--- src/rtl/canny_window_scheduler_pkg.sv ---
// Shared widths, FSM encoding and window packing for the Canny window scheduler.
// Element r*3+c of a packed window holds pixel (row r, column c), zero-extended.
package canny_window_scheduler_pkg;

  localparam int PIX_W  = 8;
  localparam int ELEM_W = 24;
  localparam int WIN_W  = 216;

  typedef enum logic [1:0] {
    ST_FILL = 2'd0,
    ST_LOAD = 2'd1,
    ST_RUN  = 2'd2,
    ST_HOLD = 2'd3
  } state_t;

  // win[r][c]: r=0 is the oldest row, c=0 the leftmost column
  typedef logic [2:0][2:0][PIX_W-1:0] win_t;

  function automatic logic [WIN_W-1:0] pack_window(input win_t w);
    logic [WIN_W-1:0] p;
    p = '0;
    for (int r = 0; r < 3; r++) begin
      for (int c = 0; c < 3; c++) begin
        p[(r*3+c)*ELEM_W +: ELEM_W] = {{(ELEM_W-PIX_W){1'b0}}, w[r][c]};
      end
    end
    return p;
  endfunction

endpackage

--- src/rtl/canny_line_buffer.sv ---
// Two-row line buffer feeding a 3x3 sliding window; every accepted pixel
// shifts the window left and inserts {row-2, row-1, current} as the new right column.
module canny_line_buffer
  import canny_window_scheduler_pkg::*;
#(
  parameter int IMG_W = 8,
  parameter int AW    = 3
) (
  input  logic             clk,
  input  logic             reset,
  input  logic             shift,
  input  logic [AW-1:0]    col,
  input  logic [PIX_W-1:0] in_pix,
  output win_t             win
);

  logic [PIX_W-1:0] row1_mem_r [IMG_W];
  logic [PIX_W-1:0] row2_mem_r [IMG_W];

  always_ff @(posedge clk) begin
    if (reset) begin
      for (int i = 0; i < IMG_W; i++) begin
        row1_mem_r[i] <= '0;
        row2_mem_r[i] <= '0;
      end
      win <= '0;
    end else if (shift) begin
      row2_mem_r[col] <= row1_mem_r[col];
      row1_mem_r[col] <= in_pix;
      for (int r = 0; r < 3; r++) begin
        win[r][0] <= win[r][1];
        win[r][1] <= win[r][2];
      end
      win[0][2] <= row2_mem_r[col];
      win[1][2] <= row1_mem_r[col];
      win[2][2] <= in_pix;
    end
  end

endmodule

--- src/rtl/canny_window_scheduler.sv ---
// Streams raster pixels into 3x3 windows, runs each through an external edge
// engine (with timeout) and presents the result on a ready/valid port.
module canny_window_scheduler
  import canny_window_scheduler_pkg::*;
#(
  parameter int IMG_W   = 8,
  parameter int IMG_H   = 8,
  parameter int TIMEOUT = 1024
) (
  input  logic             clk,
  input  logic             reset,
  input  logic [PIX_W-1:0] in_pix,
  input  logic             in_valid,
  output logic             in_ready,
  output logic             eng_reset,
  output logic             eng_enable,
  output logic [WIN_W-1:0] eng_win,
  input  logic             eng_done,
  input  logic [WIN_W-1:0] eng_gm,
  output logic [WIN_W-1:0] out_gm,
  output logic [15:0]      out_row,
  output logic [15:0]      out_col,
  output logic             out_valid,
  input  logic             out_ready,
  output logic             frame_done,
  output logic             err_timeout
);

  localparam int AW = (IMG_W > 1) ? $clog2(IMG_W) : 1;
  localparam int CW = $clog2(TIMEOUT + 1);
  localparam logic [15:0]   COL_LAST = 16'(IMG_W - 1);
  localparam logic [15:0]   ROW_LAST = 16'(IMG_H - 1);
  localparam logic [CW-1:0] RUN_LAST = CW'(TIMEOUT - 1);

  state_t        state_r;
  state_t        state_s;
  logic [15:0]   col_r;
  logic [15:0]   row_r;
  logic [CW-1:0] run_cnt_r;
  logic          last_win_r;
  logic          accept_s;
  logic          trigger_s;
  logic          done_s;
  logic          expire_s;
  win_t          win_s;

  assign accept_s  = in_valid && in_ready;
  assign trigger_s = accept_s && (row_r >= 16'd2) && (col_r >= 16'd2);
  assign done_s    = (state_r == ST_RUN) && eng_done;
  assign expire_s  = (state_r == ST_RUN) && !eng_done && (run_cnt_r == RUN_LAST);

  canny_line_buffer #(
    .IMG_W (IMG_W),
    .AW    (AW)
  ) u_line_buffer (
    .clk    (clk),
    .reset  (reset),
    .shift  (accept_s),
    .col    (col_r[AW-1:0]),
    .in_pix (in_pix),
    .win    (win_s)
  );

  // The window only shifts in FILL, so it is frozen from LOAD until HOLD exits
  assign eng_win = pack_window(win_s);

  always_ff @(posedge clk) begin
    if (reset) begin
      state_r <= ST_FILL;
    end else begin
      state_r <= state_s;
    end
  end

  always_comb begin
    state_s = state_r;
    case (state_r)
      ST_FILL: begin
        if (trigger_s) state_s = ST_LOAD;
        else           state_s = ST_FILL;
      end
      ST_LOAD: state_s = ST_RUN;
      ST_RUN: begin
        if (done_s || expire_s) state_s = ST_HOLD;
        else                    state_s = ST_RUN;
      end
      ST_HOLD: begin
        if (out_ready) state_s = ST_FILL;
        else           state_s = ST_HOLD;
      end
      default: state_s = ST_FILL;
    endcase
  end

  always_ff @(posedge clk) begin
    if (reset) begin
      col_r      <= 16'd0;
      row_r      <= 16'd0;
      run_cnt_r  <= '0;
      last_win_r <= 1'b0;
      out_row    <= 16'd0;
      out_col    <= 16'd0;
    end else begin
      if (accept_s) begin
        col_r <= (col_r == COL_LAST) ? 16'd0 : col_r + 16'd1;
        if (col_r == COL_LAST) row_r <= (row_r == ROW_LAST) ? 16'd0 : row_r + 16'd1;
      end
      if (trigger_s) begin
        out_row    <= row_r - 16'd2;
        out_col    <= col_r - 16'd2;
        last_win_r <= (row_r == ROW_LAST) && (col_r == COL_LAST);
      end
      run_cnt_r <= (state_r == ST_RUN) ? run_cnt_r + 1'b1 : '0;
    end
  end

  // Handshake/engine controls are registered copies of the next-state decode
  always_ff @(posedge clk) begin
    if (reset) begin
      in_ready    <= 1'b1;
      eng_reset   <= 1'b1;
      eng_enable  <= 1'b0;
      out_valid   <= 1'b0;
      out_gm      <= '0;
      frame_done  <= 1'b0;
      err_timeout <= 1'b0;
    end else begin
      in_ready   <= (state_s == ST_FILL);
      eng_reset  <= (state_s == ST_LOAD);
      eng_enable <= (state_s == ST_RUN);
      out_valid  <= (state_s == ST_HOLD);
      frame_done <= (state_r == ST_HOLD) && out_ready && last_win_r;
      if (done_s) begin
        out_gm <= eng_gm;
      end else if (expire_s) begin
        out_gm      <= '0;
        err_timeout <= 1'b1;
      end
    end
  end

endmodule

--- config.mk ---
export PLATFORM = asap7
export DESIGN_NAME = canny_window_scheduler
export DESIGN_NICKNAME = d
export VERILOG_FILES = /design/src/rtl/canny_window_scheduler_pkg.sv /design/src/rtl/canny_line_buffer.sv /design/src/rtl/canny_window_scheduler.sv
export SDC_FILE = /design/constraint.sdc
export NUM_CORES = 1
export LEC_CHECK = 0
export BUFFER_PORTS_ARGS = -buffer_cell BUFx2_ASAP7_75t_R
export CORE_UTILIZATION = 45
export CORNER = TC
export CTS_BUF_LIST = BUFx8_ASAP7_75t_R BUFx16f_ASAP7_75t_R
export CTS_CLUSTER_SIZE = 16
export DETAILED_ROUTE_END_ITERATION = 12
export GPL_TIMING_DRIVEN = 0
export MAX_ROUTING_LAYER = M5
export PLACE_DENSITY = 0.73
export SYNTH_ARGS = -nofsm -noshare
export SYNTH_HDL_FRONTEND = slang
export SYNTH_SLANG_ARGS = --single-unit
export TNS_END_PERCENT = 20
--- constraint.sdc ---
# times in ps, capacitances in fF
create_clock -name clk -period 290 [get_ports clk]
set_input_delay 29 -clock clk [delete_from_list [all_inputs] [get_ports clk]]
set_output_delay 29 -clock clk [all_outputs]
set_load 1 [all_outputs]
--- asap7_excerpts/config.mk ---
# From asap7/config.mk (excerpt)
# The design's config.mk overrides what is set with ?=.
export DONT_USE_CELLS          = *x1p*_ASAP7* *xp*_ASAP7*
export DONT_USE_CELLS          += SDF* ICG*
export PLACE_DENSITY ?= 0.60
export MIN_ROUTING_LAYER       ?= M2
export MIN_CLK_ROUTING_LAYER   ?= M4
export MAX_ROUTING_LAYER       ?= M7
--- asap7_excerpts/tech.lef ---
# From asap7/lef/asap7_tech_1x_201209.lef (excerpt)
LAYER M2
  TYPE ROUTING ;
  DIRECTION HORIZONTAL ;
  WIDTH 0.018 ;
  PITCH 0.045 0.036 ;
END M2
LAYER M3
  TYPE ROUTING ;
  DIRECTION VERTICAL ;
  PITCH 0.036 ;
  WIDTH 0.018 ;
END M3
LAYER M4
  TYPE ROUTING ;
  DIRECTION HORIZONTAL ;
  PITCH 0.048 ;
  WIDTH 0.024 ;
END M4
LAYER M5
  TYPE ROUTING ;
  DIRECTION VERTICAL ;
  PITCH 0.048 ;
  WIDTH 0.024 ;
END M5
LAYER M6
  TYPE ROUTING ;
  DIRECTION HORIZONTAL ;
  PITCH 0.064 ;
  WIDTH 0.032 ;
END M6
LAYER M7
  TYPE ROUTING ;
  DIRECTION VERTICAL ;
  PITCH 0.064 ;
  WIDTH 0.032 ;
  TYPE ROUTING ;
  DIRECTION VERTICAL ;
END M7
# From asap7/lef/asap7sc7p5t_28_R_1x_220121a.lef (excerpt)
SITE asap7sc7p5t
  CLASS CORE ;
  SIZE 0.054 BY 0.270 ;
END asap7sc7p5t
--- asap7_excerpts/setRC.tcl ---
# From asap7/setRC.tcl (excerpt)
# Resistance in kohm and capacitance in fF, per um of wire. Final timing uses extracted values instead.
set_layer_rc -layer M2 -resistance 4.62311E-02 -capacitance 1.84542E-01
set_layer_rc -layer M3 -resistance 3.63251E-02 -capacitance 1.53955E-01
set_layer_rc -layer M4 -resistance 2.03083E-02 -capacitance 1.89434E-01
set_layer_rc -layer M5 -resistance 1.93005E-02 -capacitance 1.71593E-01
set_layer_rc -layer M6 -resistance 1.18619E-02 -capacitance 1.76146E-01
set_layer_rc -layer M7 -resistance 1.25311E-02 -capacitance 1.47030E-01
set_wire_rc -signal -resistance 3.23151E-02 -capacitance 1.73323E-01
set_wire_rc -clock -resistance 5.13971E-02 -capacitance 1.44549E-01
--- asap7_excerpts/cells.lib ---
/* Excerpt of the cell library that the flow read, with its values unchanged. It holds, for a
   selection of cell families, the type with the most total area after synthesis (run 1). Some cells
   of the worst setup path after synthesis (run 1) are included. Delay tables are given for some
   arcs of that path, cut to the rows and columns near its slews and loads. Where several tables fit
   an arc's edges, the slowest sets its delay; tables that set no delay on this path are left out.
   All files have the units and conditions of the first. Everything else is left out. */
/* asap7/lib/NLDM/asap7sc7p5t_AO_RVT_TT_nldm_211120.lib.gz */
library (asap7sc7p5t_AO_RVT_TT_nldm_211120) {
  delay_model : table_lookup;
  capacitive_load_unit (1,ff);
  leakage_power_unit : "1pW";
  time_unit : "1ps";
  voltage_unit : "1V";
  nom_temperature : 25;
  nom_voltage : 0.7;
  operating_conditions (PVT_0P7V_25C) {
    process : 1;
    temperature : 25;
    voltage : 0.7;
  }
  lu_table_template (delay_template_7x7_x1) {
    variable_1 : input_net_transition;
    variable_2 : total_output_net_capacitance;
  }
  cell (AOI221x1_ASAP7_75t_R) {
    area : 0.20412;
    pin (Y) {
      direction : output;
      function : "(!A1 * !B1 * !C) + (!A1 * !B2 * !C) + (!A2 * !B1 * !C) + (!A2 * !B2 * !C)";
      timing () {
        related_pin : "B1";
        timing_sense : negative_unate;
        timing_type : combinational;
        when : "(A1 * !A2 * B2 * !C)";
        cell_fall (delay_template_7x7_x1) {
          index_1 ("10, 20, 40");
          index_2 ("5.76, 11.52");
          values ( \
            "43.7194, 76.4268", \
            "46.8272, 79.661", \
            "53.6244, 86.164" \
          );
        }
      }
    }
    pin (A1) {
      direction : input;
      capacitance : 0.882277;
      rise_capacitance : 0.86557;
      fall_capacitance : 0.882277;
    }
    pin (A2) {
      direction : input;
      capacitance : 0.835462;
      rise_capacitance : 0.826787;
      fall_capacitance : 0.835462;
    }
    pin (B1) {
      direction : input;
      capacitance : 0.88196;
      rise_capacitance : 0.869518;
      fall_capacitance : 0.88196;
    }
    pin (B2) {
      direction : input;
      capacitance : 0.841105;
      rise_capacitance : 0.8349;
      fall_capacitance : 0.841105;
    }
    pin (C) {
      direction : input;
      capacitance : 0.869254;
      rise_capacitance : 0.869254;
      fall_capacitance : 0.868518;
    }
  }
}
/* asap7/lib/NLDM/asap7sc7p5t_INVBUF_RVT_TT_nldm_220122.lib.gz */
library (asap7sc7p5t_INVBUF_RVT_TT_nldm_211120) {
  lu_table_template (delay_template_7x7_x1) {
    variable_1 : input_net_transition;
    variable_2 : total_output_net_capacitance;
  }
  cell (BUFx3_ASAP7_75t_R) {
    area : 0.08748;
    pin (Y) {
      direction : output;
      function : "A";
      timing () {
        related_pin : "A";
        timing_sense : positive_unate;
        timing_type : combinational;
        cell_rise (delay_template_7x7_x1) {
          index_1 ("10, 20");
          index_2 ("5.76, 11.52, 23.04");
          values ( \
            "23.7218, 31.6066, 46.9681", \
            "26.961, 34.7612, 50.1283" \
          );
        }
      }
    }
    pin (A) {
      direction : input;
      capacitance : 0.62959;
      rise_capacitance : 0.62959;
      fall_capacitance : 0.629566;
    }
  }
}
/* asap7/lib/NLDM/asap7sc7p5t_OA_RVT_TT_nldm_211120.lib.gz */
library (asap7sc7p5t_OA_RVT_TT_nldm_211120) {
  lu_table_template (delay_template_7x7_x1) {
    variable_1 : input_net_transition;
    variable_2 : total_output_net_capacitance;
  }
  cell (OA211x2_ASAP7_75t_R) {
    area : 0.11664;
    pin (Y) {
      direction : output;
      function : "(A1 * B * C) + (A2 * B * C)";
      timing () {
        related_pin : "B";
        timing_sense : positive_unate;
        timing_type : combinational;
        when : "(A1 * !A2 * C)";
        cell_rise (delay_template_7x7_x1) {
          index_1 ("5, 10, 20");
          index_2 ("1.44, 2.88");
          values ( \
            "26.8818, 31.0281", \
            "28.1596, 32.3016", \
            "30.5514, 34.6914" \
          );
        }
      }
    }
    pin (A1) {
      direction : input;
      capacitance : 0.488092;
      rise_capacitance : 0.483123;
      fall_capacitance : 0.488092;
    }
    pin (A2) {
      direction : input;
      capacitance : 0.516908;
      rise_capacitance : 0.516651;
      fall_capacitance : 0.516908;
    }
    pin (B) {
      direction : input;
      capacitance : 0.393812;
      rise_capacitance : 0.393812;
      fall_capacitance : 0.387549;
    }
    pin (C) {
      direction : input;
      capacitance : 0.404454;
      rise_capacitance : 0.404454;
      fall_capacitance : 0.395856;
    }
  }
  cell (OA21x2_ASAP7_75t_R) {
    area : 0.10206;
    leakage_power () {
      value : 177.822;
    }
    pin (Y) {
      direction : output;
      function : "(A1 * B) + (A2 * B)";
    }
    pin (A1) {
      direction : input;
      capacitance : 0.554684;
      rise_capacitance : 0.547145;
      fall_capacitance : 0.554684;
    }
    pin (A2) {
      direction : input;
      capacitance : 0.584891;
      rise_capacitance : 0.583924;
      fall_capacitance : 0.584891;
    }
    pin (B) {
      direction : input;
      capacitance : 0.572654;
      rise_capacitance : 0.572654;
      fall_capacitance : 0.565111;
    }
  }
}
/* asap7/lib/NLDM/asap7sc7p5t_SEQ_RVT_TT_nldm_220123.lib */
library (asap7sc7p5t_SEQ_RVT_TT_nldm_220123) {
  lu_table_template (delay_template_7x7) {
    variable_1 : input_net_transition;
    variable_2 : total_output_net_capacitance;
  }
  cell (DFFHQNx1_ASAP7_75t_R) {
    area : 0.2916;
    leakage_power () {
      value : 229.737;
    }
    pin (QN) {
      direction : output;
      function : "IQN";
      timing () {
        related_pin : "CLK";
        timing_sense : non_unate;
        timing_type : rising_edge;
        cell_rise (delay_template_7x7) {
          index_1 ("5, 10");
          index_2 ("0.72, 1.44");
          values ( \
            "46.8856, 51.7585", \
            "48.6113, 53.4897" \
          );
        }
      }
    }
    pin (CLK) {
      direction : input;
      capacitance : 0.474736;
      rise_capacitance : 0.474467;
      fall_capacitance : 0.474736;
    }
    pin (D) {
      direction : input;
      capacitance : 0.558822;
      rise_capacitance : 0.558822;
      fall_capacitance : 0.555706;
    }
    ff (IQN,IQNN) {
      clocked_on : "CLK";
      next_state : "!D";
    }
  }
}
/* asap7/lib/NLDM/asap7sc7p5t_SIMPLE_RVT_TT_nldm_211120.lib.gz */
library (asap7sc7p5t_SIMPLE_RVT_TT_nldm_211120) {
  lu_table_template (delay_template_7x7_x1) {
    variable_1 : input_net_transition;
    variable_2 : total_output_net_capacitance;
  }
  cell (AND3x4_ASAP7_75t_R) {
    area : 0.20412;
    pin (Y) {
      direction : output;
      function : "(A * B * C)";
      timing () {
        related_pin : "A";
        timing_sense : positive_unate;
        timing_type : combinational;
        cell_rise (delay_template_7x7_x1) {
          index_1 ("10, 20");
          index_2 ("2.88, 5.76");
          values ( \
            "26.796, 30.8637", \
            "29.6881, 33.8923" \
          );
        }
      }
    }
    pin (A) {
      direction : input;
      capacitance : 0.994911;
      rise_capacitance : 0.993495;
      fall_capacitance : 0.994911;
    }
    pin (B) {
      direction : input;
      capacitance : 0.952843;
      rise_capacitance : 0.952843;
      fall_capacitance : 0.916372;
    }
    pin (C) {
      direction : input;
      capacitance : 0.984791;
      rise_capacitance : 0.984791;
      fall_capacitance : 0.947261;
    }
  }
  cell (NAND2x1_ASAP7_75t_R) {
    area : 0.08748;
    leakage_power () {
      value : 91.2355;
    }
    pin (Y) {
      direction : output;
      function : "(!A) + (!B)";
    }
    pin (A) {
      direction : input;
      capacitance : 0.990183;
      rise_capacitance : 0.990183;
      fall_capacitance : 0.953971;
    }
    pin (B) {
      direction : input;
      capacitance : 0.990331;
      rise_capacitance : 0.988843;
      fall_capacitance : 0.990331;
    }
  }
}
# [Yosys cells after proc, flatten, opt, wreduce, memory -nomap -nowiden]
# Memory sizes are Yosys's and may differ from the RTL's. A register that Yosys moved wholly into a read port is not among the register bits.
# Index checks and enable logic that the tools add are counted.
[word_totals] mem_bits_rw=128 regBits=364 in_bits=229 latch_bits=0 mem_bits_ro=0 memories=2 out_inout_bits=470
[classes] shifts=0 n_mul=0 muxes=21 n_reduce_logical=19 div=0 eq_ne=9 bitwise=2 n_lt_le_gt_ge=2 addsub=5
[memory_table] memory="u_line_buffer.row1_mem_r" depth=8 word_bits=8 read_ports=1 rd_ports_with_merged_regs=1 wr=8 line_no="canny_line_buffer.sv:17" source="logic [PIX_W-1:0] row1_mem_r [IMG_W];"
[memory_table] memory="u_line_buffer.row2_mem_r" depth=8 word_bits=8 read_ports=1 rd_ports_with_merged_regs=1 wr=8 line_no="canny_line_buffer.sv:18" source="logic [PIX_W-1:0] row2_mem_r [IMG_W];"
[ops] operator="216-bit 2-to-1 mux" n=2
[ops] operator="16-bit by 1-bit adder with 16-bit output, second input constant" n=2
[ops] operator="16-bit by 3-bit equality test with 1-bit output, second input constant" n=2
[ops] operator="16-bit by 2-bit >= comparator with 1-bit output, second input constant" n=2
[ops] operator="16-bit 2-to-1 mux" n=2
[ops] operator="16-bit by 2-bit subtractor with 16-bit output, second input constant" n=2
[ops] operator="8-bit 2-to-1 mux" n=2
[ops] operator="8-bit OR reduction" n=2
[ops] operator="3-bit 2-to-1 mux" n=4
[ops] operator="11-bit by 1-bit adder with 11-bit output, second input constant" n=1
[ops] operator="11-bit by 10-bit equality test with 1-bit output, second input constant" n=1
[ops] operator="1-bit logical AND" n=9
[ops] operator="1-bit 2-to-1 mux" n=9
[ops] operator="2-bit equality test, second input constant" n=4
[ops] operator="2-bit one-hot mux with 4 select lines" n=1
[ops] operator="2-bit by 1-bit equality test with 1-bit output, second input constant" n=2
[ops] operator="2-bit logical NOT" n=2
[ops] operator="2-bit AND reduction" n=2
[ops] operator="2-bit 2-to-1 mux" n=1
[ops] operator="1-bit inverter" n=2
[ops] operator="2-bit nonzero test" n=1
[ops] operator="2-bit OR reduction" n=1
[ops] operator="1-bit logical NOT" n=1
[ops] operator="1-bit logical OR" n=1

# [Logic depth before layout (Yosys ltp)]
# Gate-level depths: netlist (run 1).
[depth] depth_word=7 mapped_depth=9

# [Modules after synthesis]
# A second synthesis (run 1) with hierarchy kept.
[unflattened] hier_cells=2493 area_unflattened_um2=327.598
[by_module_without_submodules] mod="canny_window_scheduler" n_inst=1 cells_each=1573 area_per_inst_um2=199.061
[by_module_without_submodules] mod="canny_line_buffer" n_inst=1 cells_each=920 area_per_inst_um2=128.537

# [Worst setup path after synthesis (run 1)]
# No wires, ideal clock.
[synth_timing] path_type="register -> register" start="reg col_r[3]" end="reg out_row[1]" stages_incl_launch_ff=9 path_buffers=3 setup_ps=20.1 arrival_ps=284.2 slack_ps=-14.3 cell_sequence="DFFHQNx1 -> BUFx3 -> AND4x1 -> BUFx6f -> AND3x4 -> AOI221x1 -> BUFx6f -> NAND2x1 -> OA211x2"
[synth_via] elab_chain_len=2
[synth_rtl] item="start: declaration" line_no="canny_window_scheduler.sv:37" source="logic [15:0] col_r;"
[synth_rtl] item="start signal: assignment" line_no="canny_window_scheduler.sv:105" source="col_r <= (col_r == COL_LAST) ? 16'd0 : col_r + 16'd1;"
[synth_rtl] item="16-bit by 2-bit >= comparator with 1-bit output" line_no="canny_window_scheduler.sv:48" source="assign trigger_s = accept_s && (row_r >= 16'd2) && (col_r >= 16'd2);"
[synth_rtl] item="1-bit logical AND" line_no="canny_window_scheduler.sv:48"
[synth_rtl] item="end signal: assignment" line_no="canny_window_scheduler.sv:109" source="out_row <= row_r - 16'd2;"
[synth_rtl] item="end: declaration" line_no="canny_window_scheduler.sv:21" source="output logic [15:0] out_row,"
# No other way between the ends.
# A chain may end at the register's enable or synchronous reset.

# [Worst setup path after layout (run 1)]
[layout_timing] start="reg row_r[8]" end="reg out_row[2]"
[layout_via] elab_chain_len=3
[layout_rtl] item="start: declaration" line_no="canny_window_scheduler.sv:38" source="logic [15:0] row_r;"
[layout_rtl] item="start signal: assignment" line_no="canny_window_scheduler.sv:106" source="if (col_r == COL_LAST) row_r <= (row_r == ROW_LAST) ? 16'd0 : row_r + 16'd1;"
[layout_rtl] item="16-bit by 2-bit >= comparator with 1-bit output" line_no="canny_window_scheduler.sv:48"
[layout_rtl] item="1-bit logical AND (2 in series)" line_no="canny_window_scheduler.sv:48"
# No other way between the ends.

# [The excerpt's cells in the synthesized netlist (run 1)]
[synth_cells_by_type] lib_cell="DFFHQNx1" n=503 total_area_um2=146.675
[synth_cells_by_type] lib_cell="OA21x2" n=352 total_area_um2=35.925
[synth_cells_by_type] lib_cell="NAND2x1" n=313 total_area_um2=27.381
[synth_cells_by_type] lib_cell="OA211x2" n=160 total_area_um2=18.662
[synth_cells_by_type] lib_cell="BUFx3" n=26 total_area_um2=2.274
[synth_cells_by_type] lib_cell="AOI221x1" n=2 total_area_um2=0.408
[synth_cells_by_type] lib_cell="AND3x4" n=1 total_area_um2=0.204
[synth_cells_by_type] lib_cell="types not in the excerpt (26)" n=1430 total_area_um2=110.589
[synth_cells_by_type] lib_cell="total" n=2787 total_area_um2=342.120

# [Slew, load and delay along the worst setup path after synthesis (run 1)]
# No wires, ideal clock.
[synth_launch] path_type="register -> register" launch_clk_at_ps=0.0
[synth_path_arcs] lib_cell="DFFHQNx1" pins="CLK -> QN" edges="rise -> rise" input_transition_ps=0.0 load_cap_fF=0.63 cell_delay_ps=44.5
[synth_path_arcs] lib_cell="BUFx3" pins="A -> Y" edges="rise -> rise" input_transition_ps=17.0 load_cap_fF=5.80 cell_delay_ps=26.1
[synth_path_arcs] lib_cell="AND4x1" pins="C -> Y" edges="rise -> rise" input_transition_ps=21.2 load_cap_fF=1.20 cell_delay_ps=34.9
[synth_path_arcs] lib_cell="BUFx6f" pins="A -> Y" edges="rise -> rise" input_transition_ps=19.3 load_cap_fF=5.65 cell_delay_ps=21.8
[synth_path_arcs] lib_cell="AND3x4" pins="A -> Y" edges="rise -> rise" input_transition_ps=12.7 load_cap_fF=2.93 cell_delay_ps=27.7
[synth_path_arcs] lib_cell="AOI221x1" pins="B1 -> Y" edges="rise -> fall" input_transition_ps=15.3 load_cap_fF=6.89 cell_delay_ps=51.8
[synth_path_arcs] lib_cell="BUFx6f" pins="A -> Y" edges="fall -> fall" input_transition_ps=98.0 load_cap_fF=6.14 cell_delay_ps=41.0
[synth_path_arcs] lib_cell="NAND2x1" pins="B -> Y" edges="fall -> rise" input_transition_ps=15.1 load_cap_fF=0.39 cell_delay_ps=10.3
[synth_path_arcs] lib_cell="OA211x2" pins="B -> Y" edges="rise -> rise" input_transition_ps=11.9 load_cap_fF=0.56 cell_delay_ps=26.1
[synth_path_end] arrival_ps=284.2 required_ps=269.9 slack_ps=-14.3

==> impl_metrics.ini, run 1 <==
[floorplan]
die_width_um = 29.6
core_um2 = 751
io_pins = 699
placementRows = 101
initial_core_util = 0.456
dieArea_um2 = 875
die_y_um = 29.6

[yosys]
ys_ff_latch = 503
async_flop_share = 0
netlist_area_um2 = 342
syn_inst = 2787
ys.flop_type = DFFHQNx1
ys_seq_area_frac = 0.429
yosysWarnings = 1
ys_types = 33
postSynthAreaPerCell_um2 = 0.123

[placed_design]
io_buffers = 545
dp_hpwl_mm = 7.89
dp_cells = 3728
dpl_worst_slack_ps = -56.6
routabilityCongestion = 0.691
placed_cell_area_um2 = 396

[timing]
fmax_ghz = 3.42
finalMaxSlewViolations = 0
fin_worst_skew_ps = 11.0
finalWorstSetupSlack_ps = -2.33
min_period_ps = 292
timing.final.crit_share = 1.01
rsz0062_at_grt = true
whs_ps = 5.80
setup_viol = 4
worstMarginPinSlew_ps = 79.5
hold_viol_final = 0
maxSlewHeadroom = 0.752

[power]
intPower_mw = 3.27
ir_drop_uv = 4610
swShare = 0.243
p_switching_mw = 1.05
total_leakage_power_nw = 486
power.density_nw_per_um2 = 9580
clkPwrFrac = 0.367
share_seq_of_total_power = 0.498
comb_power_share = 0.136

[critical_path]
rr_worst_depth = 8
crit_path_end_kind = flop
r2r-start = row_r[8]$_SDFFE_PP0P_
startpoint = row_r[8]$_SDFFE_PP0P_
required_ps = 375
arrival_ps = 377
crit_type = flop to flop
start_kind = flop
crit_path_max_fanout = 8

[global_route]
grtUsagem2 = 0.300
grt_use_total = 0.181
grt-busiest-layer = M2
grt_pass1_wl_mm = 15.2
overflow = 0
grt_max_degree = 17
grtUsagem4 = 0.0600
grt_pass1_vias = 25382
use_m3 = 0.278

[worst_hold_path]
hold_path.class = input pin to flop
holdPathStages = 5
min-delay-start = out_ready

[detailed_routing]
wl_mm = 10.6
num_vias = 28969
drt-initial-drc-count = 527
wl_per_cell_um = 2.47
drt_drc_violations_left = 0
dr.pass1.iters = 4
ant_nets = 0
vias_per_cell = 6.77

[cells_and_area]
layout.nets = 4253
finalNonFillerCells = 4279
drive_gt1_frac = 0.513
finalInstanceArea_um2 = 451
diodes = 0
fin_util = 0.600
syn2layout_area_growth_pct = 31.7

[clock_network]
clkTransAtPathRegs_ps = 14
cts.path.max_buffers = 3
clock_latency_ps = 93
cts-buffers-inserted = 37
cts_root_buf = BUFx8
clock_sinks = 503
cts.htree.levels = 2
cts_tree = done

[run]
max_cap_violations = 0

[outcome]
outcome = finished with violations
violations = setup timing
## power by group through the flow
stage	clock network (mW)	registers, mW	logic, mW
after floorplan	0	2.20	0.315
after global placement	0	2.21	0.457
after detailed placement	0	2.21	0.459
after CTS	1.58	2.15	0.575
after global routing	1.64	2.15	0.608
final	1.58	2.15	0.585
## layout make-up
cell class,count,area (um^2)
plain buffers,352,30.3
repair buffers,1055,78.1
multi-input cells,1523,152
flip-flops and latches,503,147
tie cells,144,6.30
fillers,3791,300
inverters,408,17.9
clock inverters,3,0.539
clock buffers,38,11.5
well taps,253,7.38
## worst max-delay path: stages (launching register included)
cell and delay (ps):
DFFHQNx1 54, BUFx6f 25, AND3x1 23, AND3x4 35, AO221x1 35, BUFx6f 23
BUFx6f 20, OR3x1 31, OA211x2 37
## synth_stat cells, types with 3 or more instances
master / instances / share of area
AND2x2: 39 / 0.010
AND3x1: 49 / 0.013
AND4x1: 12 / 0.0036
AND5x1: 6 / 0.0020
AO21x1: 58 / 0.015
AO221x1: 3 / 0.0013
AO22x1: 4 / 0.0015
AOI21x1: 5 / 0.0017
BUFx2: 324 / 0.069
BUFx3: 26 / 0.0066
DFFHQNx1: 503 / 0.43
INVx1: 408 / 0.052
NAND2x1: 313 / 0.080
NOR2x1: 242 / 0.062
NOR3x1: 6 / 0.0028
OA211x2: 160 / 0.055
OA21x2: 352 / 0.11
OAI21x1: 130 / 0.044
OR2x2: 17 / 0.0043
OR3x1: 76 / 0.019
OR4x1: 10 / 0.0030
OR5x1: 4 / 0.0014
XNOR2x2: 17 / 0.0080
XOR2x2: 10 / 0.0047
## timing repair
action                                  in CTS  in global routing
setup buffers                               33                 11
gates cloned                                 1                  4
pin swaps                                    6                 11
gates resized for setup                    105                 57
hold buffers                               459                  2
endpoints found under the setup margin     395                306
endpoints found under the hold margin      285                  2
## placed cells by master, fill, tap and decap left out, drive strengths merged, types with 2 or more instances in the layout
cell and count:
AND4 13, OR3 76, AND5 8, AND3 50, OA21 352, AOI21 5
OR5 4, AO22 4, AND2 39, OR2 17, DFFHQN 503, AO221 3
NAND2 313, NOR3 6, OA211 160, BUF 1445, XOR2 10, XNOR2 17
INV 410, OR4 10, AOI221 2, TIELO 144, NAND3 2, OAI21 130
NOR2 242, AO21 59
## kinds of logic (layout without fill, tap and decap cells)
| family | count (synthesis) | count (layout) | share of synthesized area |
|---|---|---|---|
| AOI/OAI and AO/OA | 716 | 716 | 0.225 |
| xor gates and xnor gates | 27 | 27 | 0.0127 |
| buffers and inverters | 760 | 1856 | 0.129 |
| DFF | 503 | 503 | 0.429 |
| other | 1 | 144 | 0.000128 |
| and+or+nand+nor | 780 | 780 | 0.205 |
## worst paths after layout
kind	endpoint	slack [ps]
worst max-delay path	out_row[2]$_SDFFE_PP0P_	-2
worst min-delay path	state_r[1]$_SDFF_PP0_	6
worst max register to register	out_row[2]$_SDFFE_PP0P_	-2
worst min register to register	frame_done$_SDFF_PP0_	62
## through the flow
stage          TNS, ps  power, mW
6_report         -3.89       4.31
4_1_cts          -46.5       4.31
3_5_place_dp     -9566       2.67
2_1_floorplan     -463       2.52
3_3_place_gp     -9284       2.66
5_1_grt           -288       4.40
## registers in the layout, indices dropped and copies added (netlist names), named ones only
register,flops
run_cnt_r,11
state_r,2
out_row,16
out_gm,216
row_r,16
out_col,16
u_line_buffer.win,72
err_timeout,1
last_win_r,1
eng_enable,1
u_line_buffer.row2_mem_r,64
out_valid,1
u_line_buffer.row1_mem_r,64
frame_done,1
col_r,16
eng_reset,1
in_ready,1
## routing by layer
layer | routed length (um) | share of wire | vias up
M7 | 0 | 0 | -
M6 | 0 | 0 | 0
M1 | - | - | 11037
M4 | 1630 | 0.15 | 528
M3 | 4820 | 0.46 | 2289
M2 | 3500 | 0.33 | 15115
M5 | 609 | 0.058 | 0
(Power assumes the default switching activity.)
==> run 2: changes to the inputs <==
--- a/config.mk
+++ b/config.mk
@@ -11,9 +11,8 @@
 export CTS_BUF_LIST = BUFx8_ASAP7_75t_R BUFx16f_ASAP7_75t_R
 export CTS_CLUSTER_SIZE = 16
 export DETAILED_ROUTE_END_ITERATION = 12
-export GPL_TIMING_DRIVEN = 0
 export MAX_ROUTING_LAYER = M5
-export PLACE_DENSITY = 0.73
+export PLACE_DENSITY = 0.71
 export SYNTH_ARGS = -nofsm -noshare
 export SYNTH_HDL_FRONTEND = slang
 export SYNTH_SLANG_ARGS = --single-unit
==> constraint.sdc (replaced) <==
# times in ps, capacitances in fF
create_clock -name clk -period 373 [get_ports clk]
set_input_delay 37.3 -clock clk [delete_from_list [all_inputs] [get_ports clk]]
set_output_delay 37.3 -clock clk [all_outputs]
set_load 1 [all_outputs]
==> run 2 against run 1 <==
Net effect:
- die area is the same
- critical path depth shrank 5
- critical path type is now flop to output pin
- clock power shrank 20%
- wire length shrank 10%
- via count shrank 6.4%
- final area shrank 5.8%
- the run now ends clean
- final cell count shrank 7.3%
- largest cell class unchanged
- clock skew grew 0.72 ps
==> impl_metrics.ini, run 2 (synthesis results as in run 1) <==
[outcome]
outcome = complete, no violations

[critical_path]
crit_path_max_fanout = 36
required_ps = 336
crit_type = flop to output pin
rrSetupSlack_ps = 27
crit_path_end_kind = output pin
arrival_ps = 319
start_kind = flop

[placed_design]
routabilityCongestion = 0.667
placed_cell_area_um2 = 378
dp_hpwl_mm = 6.67
io_buffers = 554

[cells_and_area]
multi_input_area_um2 = 151
reg_top3 = out_gm x216, u_line_buffer.win x72
fin_util = 0.565
layout.nets = 3935
largest_register = out_gm
register_area_um2 = 147
diodes = 0
final_common_cell = BUFx2
drive_gt1_frac = 0.468
largest_register_ffs = 216
finalInstanceArea_um2 = 425
fillers = 3608
syn2layout_area_growth_pct = 24.1
final_cell_mix = 1015 x BUFx2, 501 x DFFHQNx1, 410 x INVx1, 352 x OA21x2, 313 x NAND2x1

[timing]
fmax_ghz = 2.81
finalMaxSlewViolations = 0
setup_viol = 0
timing.final.crit_share = 0.954
fin_worst_skew_ps = 11.7
min_period_ps = 356
worstMarginPinSlew_ps = 236
whs_ps = 5.51
maxSlewHeadroom = 0.263
hold_viol_final = 0
fin_setup_tns_ps = 0
rsz0062_at_grt = false

[clock_network]
cts_root_buf = BUFx8
cts-buffers-inserted = 37
postCtsSetupRepairBufs = 0
clock_sinks = 503
clkTransAtPathRegs_ps = 13
cts.path.max_buffers = 3
cts_tree = done
cts.htree.levels = 2
clock_latency_ps = 97

[floorplan]
die_y_um = 29.6
core_um2 = 751
io_pins = 699
dieArea_um2 = 875
initial_core_util = 0.456
die_width_um = 29.6
placementRows = 101

[global_route]
overflow = 0
grt_use_total = 0.161
grt_pass1_wl_mm = 13.7
grt_pass1_vias = 23784
grt_max_degree = 109

[detailed_routing]
wl_m2_mm = 3.36
wl_per_cell_um = 2.38
wl_m4_mm = 1.46
drt_drc_violations_left = 0
ant_nets = 0
vias_per_cell = 6.83
top_layer = M5
num_vias = 27106
wl_mm = 9.45
dr.pass1.iters = 5
routed-wl-m3_mm = 4.08
drt-initial-drc-count = 520

[run]
max_cap_violations = 0

[power]
power.density_nw_per_um2 = 7850
ir_drop_uv = 3920
total_leakage_power_nw = 435
finalPower_mw = 3.33

[worst_hold_path]
hold_path.class = input pin to flop
==> run 2: cell count changes in the layout (fill, tap and decap cells not counted), sizes merged <==
cell	change
BUF	-317
INV	+4
CKINVDC	+1
==> run 2: area by class of cell <==
type,instances,area share
clock inverter,8,0.00264
clock buffer,39,0.0274
tap,253,0.0174
multi-input combinational,1523,0.357
sequential,503,0.346
tie,144,0.0148
inverter,408,0.0421
timing repair buffer,1089,0.194
==> run 2: worst max-delay path: stages (launching register included) <==
cell      delay [ps]
DFFHQNx2          75
INVx2             34
BUFx4             49
BUFx2             39
==> run 2: report_power, final <==
group | internal, mW | switching (mW) | total [mW] | leakage (nW)
Sequential | 1.65 | 0.0181 | 1.67 | 111
Combinational | 0.203 | 0.200 | 0.404 | 305
Clock | 0.671 | 0.588 | 1.26 | 19.2
Total | 2.53 | 0.807 | 3.33 | 435
==> run 2: worst paths after layout <==
check	startpoint	depth (start not counted)	to
worst min-delay path	eng_done	5	err_timeout$_SDFFE_PP0P_
worst min register to register	run_cnt_r[4]$_SDFF_PP0_	2	run_cnt_r[4]$_SDFF_PP0_
worst max register to register	run_cnt_r[0]$_SDFF_PP0_	7	out_gm[139]$_SDFFE_PP0P_
worst max-delay path	in_ready$_SDFF_PP1_	3	in_ready
==> run 2: per-layer routing <==
layer,track usage,up-vias
M7,-,-
M6,-,0
M5,0.0380,0
M4,0.0579,543
M3,0.230,2030
M2,0.282,14126
M1,-,10407
==> run 2: through the flow <==
stage               cells  worst slack (ps)
floorplan            2930              68.7
finish               3967              17.0
global placement     3457              60.2
global route         3967              4.89
detailed placement   3457              59.1
CTS                  3966              15.5
==> run 2: what timing repair did <==
item                                    4_1_cts  5_1_grt
hold buffers                                462        0
endpoints found under the setup margin        0        1
resized for setup                             0        2
endpoints found under the hold margin       287        0
==> run 3: changes to the inputs <==
==> constraint.sdc (replaced) <==
# times in ps, capacitances in fF
create_clock -name clk -period 360 [get_ports clk]
set_input_delay 36 -clock clk [delete_from_list [all_inputs] [get_ports clk]]
set_output_delay 36 -clock clk [all_outputs]
set_load 1 [all_outputs]
==> run 3 against run 2 <==
Net effect:
- the flow now finishes with violations (slew limit)
- final area is essentially flat
- sequential share of layout area hardly changed
- first-iteration DRC count increased by 13%
- critical path depth rose by 3
- sequential power up 4%
- highest routed layer unchanged
==> impl_metrics.ini, run 3 (synthesis results as in run 1) <==
[clock_network]
cts-buffers-inserted = 37
cts.htree.levels = 2
cts_root_buf = BUFx8
cts_tree = done
clkTransAtPathRegs_ps = 14
clock_latency_ps = 94
clock_sinks = 503
cts.path.max_buffers = 3

[run]
max_cap_violations = 0

[power]
intPower_mw = 2.62
share_seq_of_total_power = 0.501
total_leakage_power_nw = 434
power.density_nw_per_um2 = 8130
ir_drop_uv = 4130
p_switching_uw = 834
swShare = 0.242
clkPwrFrac = 0.378
comb_power_share = 0.121

[worst_hold_path]
min-delay-start = eng_done
hold_path.class = input pin to flop

[global_route]
grt-busiest-layer = M2
use_m3 = 0.230
grt_max_degree = 104
overflow = 0
grtUsagem2 = 0.284
grtUsagem4 = 0.0548
grt_pass1_wl_mm = 13.7
grt_use_total = 0.161
grt_pass1_vias = 23686

[detailed_routing]
drt-initial-drc-count = 586
wl_per_cell_um = 2.37
ant_nets = 0
drt_drc_violations_left = 0
num_vias = 27045
wl_mm = 9.38
dr.pass1.iters = 4
vias_per_cell = 6.82

[placed_design]
io_buffers = 554
placed_cell_area_um2 = 378
routabilityCongestion = 0.665
dp_hpwl_mm = 6.63

[timing]
fin_setup_tns_ps = 0
rsz0062_at_grt = false
finalMaxSlewViolations = 7
fmax_ghz = 2.80
setup_viol = 0
fin_worst_skew_ps = 9.61
min_period_ps = 357
hold_viol_final = 0
worstMarginPinSlew_ps = 322
timing.final.crit_share = 0.993
maxSlewHeadroom = -0.00690

[outcome]
violations = slew limit
outcome = finished with violations

[cells_and_area]
fin_util = 0.565
diodes = 0
layout.nets = 3933
largest_register = out_gm
final_common_cell = BUFx2
final_cell_mix = 1016 x BUFx2, 501 x DFFHQNx1, 410 x INVx1, 352 x OA21x2, 313 x NAND2x1
syn2layout_area_growth_pct = 24.0
largest_register_ffs = 216
fillers = 3658
finalInstanceArea_um2 = 424
drive_gt1_frac = 0.467
reg_top3 = out_gm x216, u_line_buffer.win x72

[critical_path]
required_ps = 438
r2r-start = run_cnt_r[0]$_SDFF_PP0_
startpoint = run_cnt_r[0]$_SDFF_PP0_
start_kind = flop
path_cells = OR5x1, NOR3x1, AO21x2, BUFx24, OA21x2, NOR2x1
crit_path_end_kind = flop
crit_path_max_fanout = 101
timing.rr.end = out_gm[127]$_SDFFE_PP0P_
crit_end = out_gm[127]$_SDFFE_PP0P_
max_stage_delay_ps = 67
cpMaxStageDelayCell = DFFHQNx1
rrSetupSlack_ps = 3
crit_type = flop to flop
arrival_ps = 436
rr_worst_depth = 6

[floorplan]
die_width_um = 29.6
initial_core_util = 0.456
dieArea_um2 = 875
core_um2 = 751
io_pins = 699
placementRows = 101
die_y_um = 29.6
run 3: cell count changes in the layout (fill, tap and decap cells not counted):
| cell | change |
|---|---|
| BUFx10 | -1 |
| BUFx2 | +1 |
| BUFx3 | -3 |
| BUFx4 | -1 |
| BUFx4f | +1 |
| BUFx6f | +1 |
| INVx2 | -1 |
| INVx3 | +1 |
run 3: how the worst min path moves through the flow:
stage / to / slack (ps) / cells after the start
finish: err_timeout$_SDFFE_PP0P_ / 5 / 5
global route: err_timeout$_SDFFE_PP0P_ / 3 / 5
CTS: u_line_buffer.row1_mem_r[3][0]$_SDFFCE_PN0P_ / 0.9 / 3
detailed placement: run_cnt_r[4]$_SDFF_PP0_ / 65 / 2
global placement: run_cnt_r[4]$_SDFF_PP0_ / 66 / 2
floorplan: err_timeout$_SDFFE_PP0P_ / 52 / 2
run 3: layout make-up:
type | instances | area [um^2] | share of cell area
Clock buffer | 39 | 11.6 | 0.0274
Inverter | 408 | 17.9 | 0.0422
Clock inverter | 8 | 1.12 | 0.00265
Tie cell | 144 | 6.30 | 0.0148
Multi-Input combinational cell | 1523 | 151 | 0.357
Tap cell | 253 | 7.38 | 0.0174
Sequential cell | 503 | 147 | 0.346
Timing Repair Buffer | 1087 | 82.0 | 0.193
run 3: layer usage:
metal / share of wire / wire (um)
M7: 0 / 0
M6: 0 / 0
M5: 0.061 / 577
M4: 0.15 / 1440
M3: 0.43 / 4060
M2: 0.35 / 3310
run 3: timing repair:
action	in CTS	in global routing
gates cloned	0	0
resized for setup	3	1
setup buffers	0	1
hold endpoints to repair	293	0
endpoints found under the setup margin	1	1
hold buffers	463	0
run 3: worst max-delay path: cells and delay by family (launching register included):
| kind | cells | cell delay [ps] |
|---|---|---|
| AO/OA/AOI/OAI | 2 | 86 |
| flip-flops | 1 | 67 |
| AND/OR/NAND/NOR | 3 | 104 |
| buffers and inverters | 1 | 32 |
run 3: power by group through the flow:
stage	logic [mW]	registers (mW)	clock network, mW
floorplan	0.254	1.78	0
global placement	0.324	1.78	0
detailed placement	0.325	1.78	0
CTS	0.414	1.73	1.31
global route	0.437	1.73	1.36
finish	0.418	1.73	1.30
run 3: per-stage QoR:
stage                     cells  worst slack [ps]  hold slack, ps  total power, mW
final                      3965              2.58            5.24             3.45
after global placement     3454              41.0            65.6             2.10
after floorplan            2930              55.7            51.5             2.03
after global routing       3965              16.4            2.75             3.52
after CTS                  3964              9.34           0.883             3.45
after detailed placement   3454              36.7            65.0             2.10
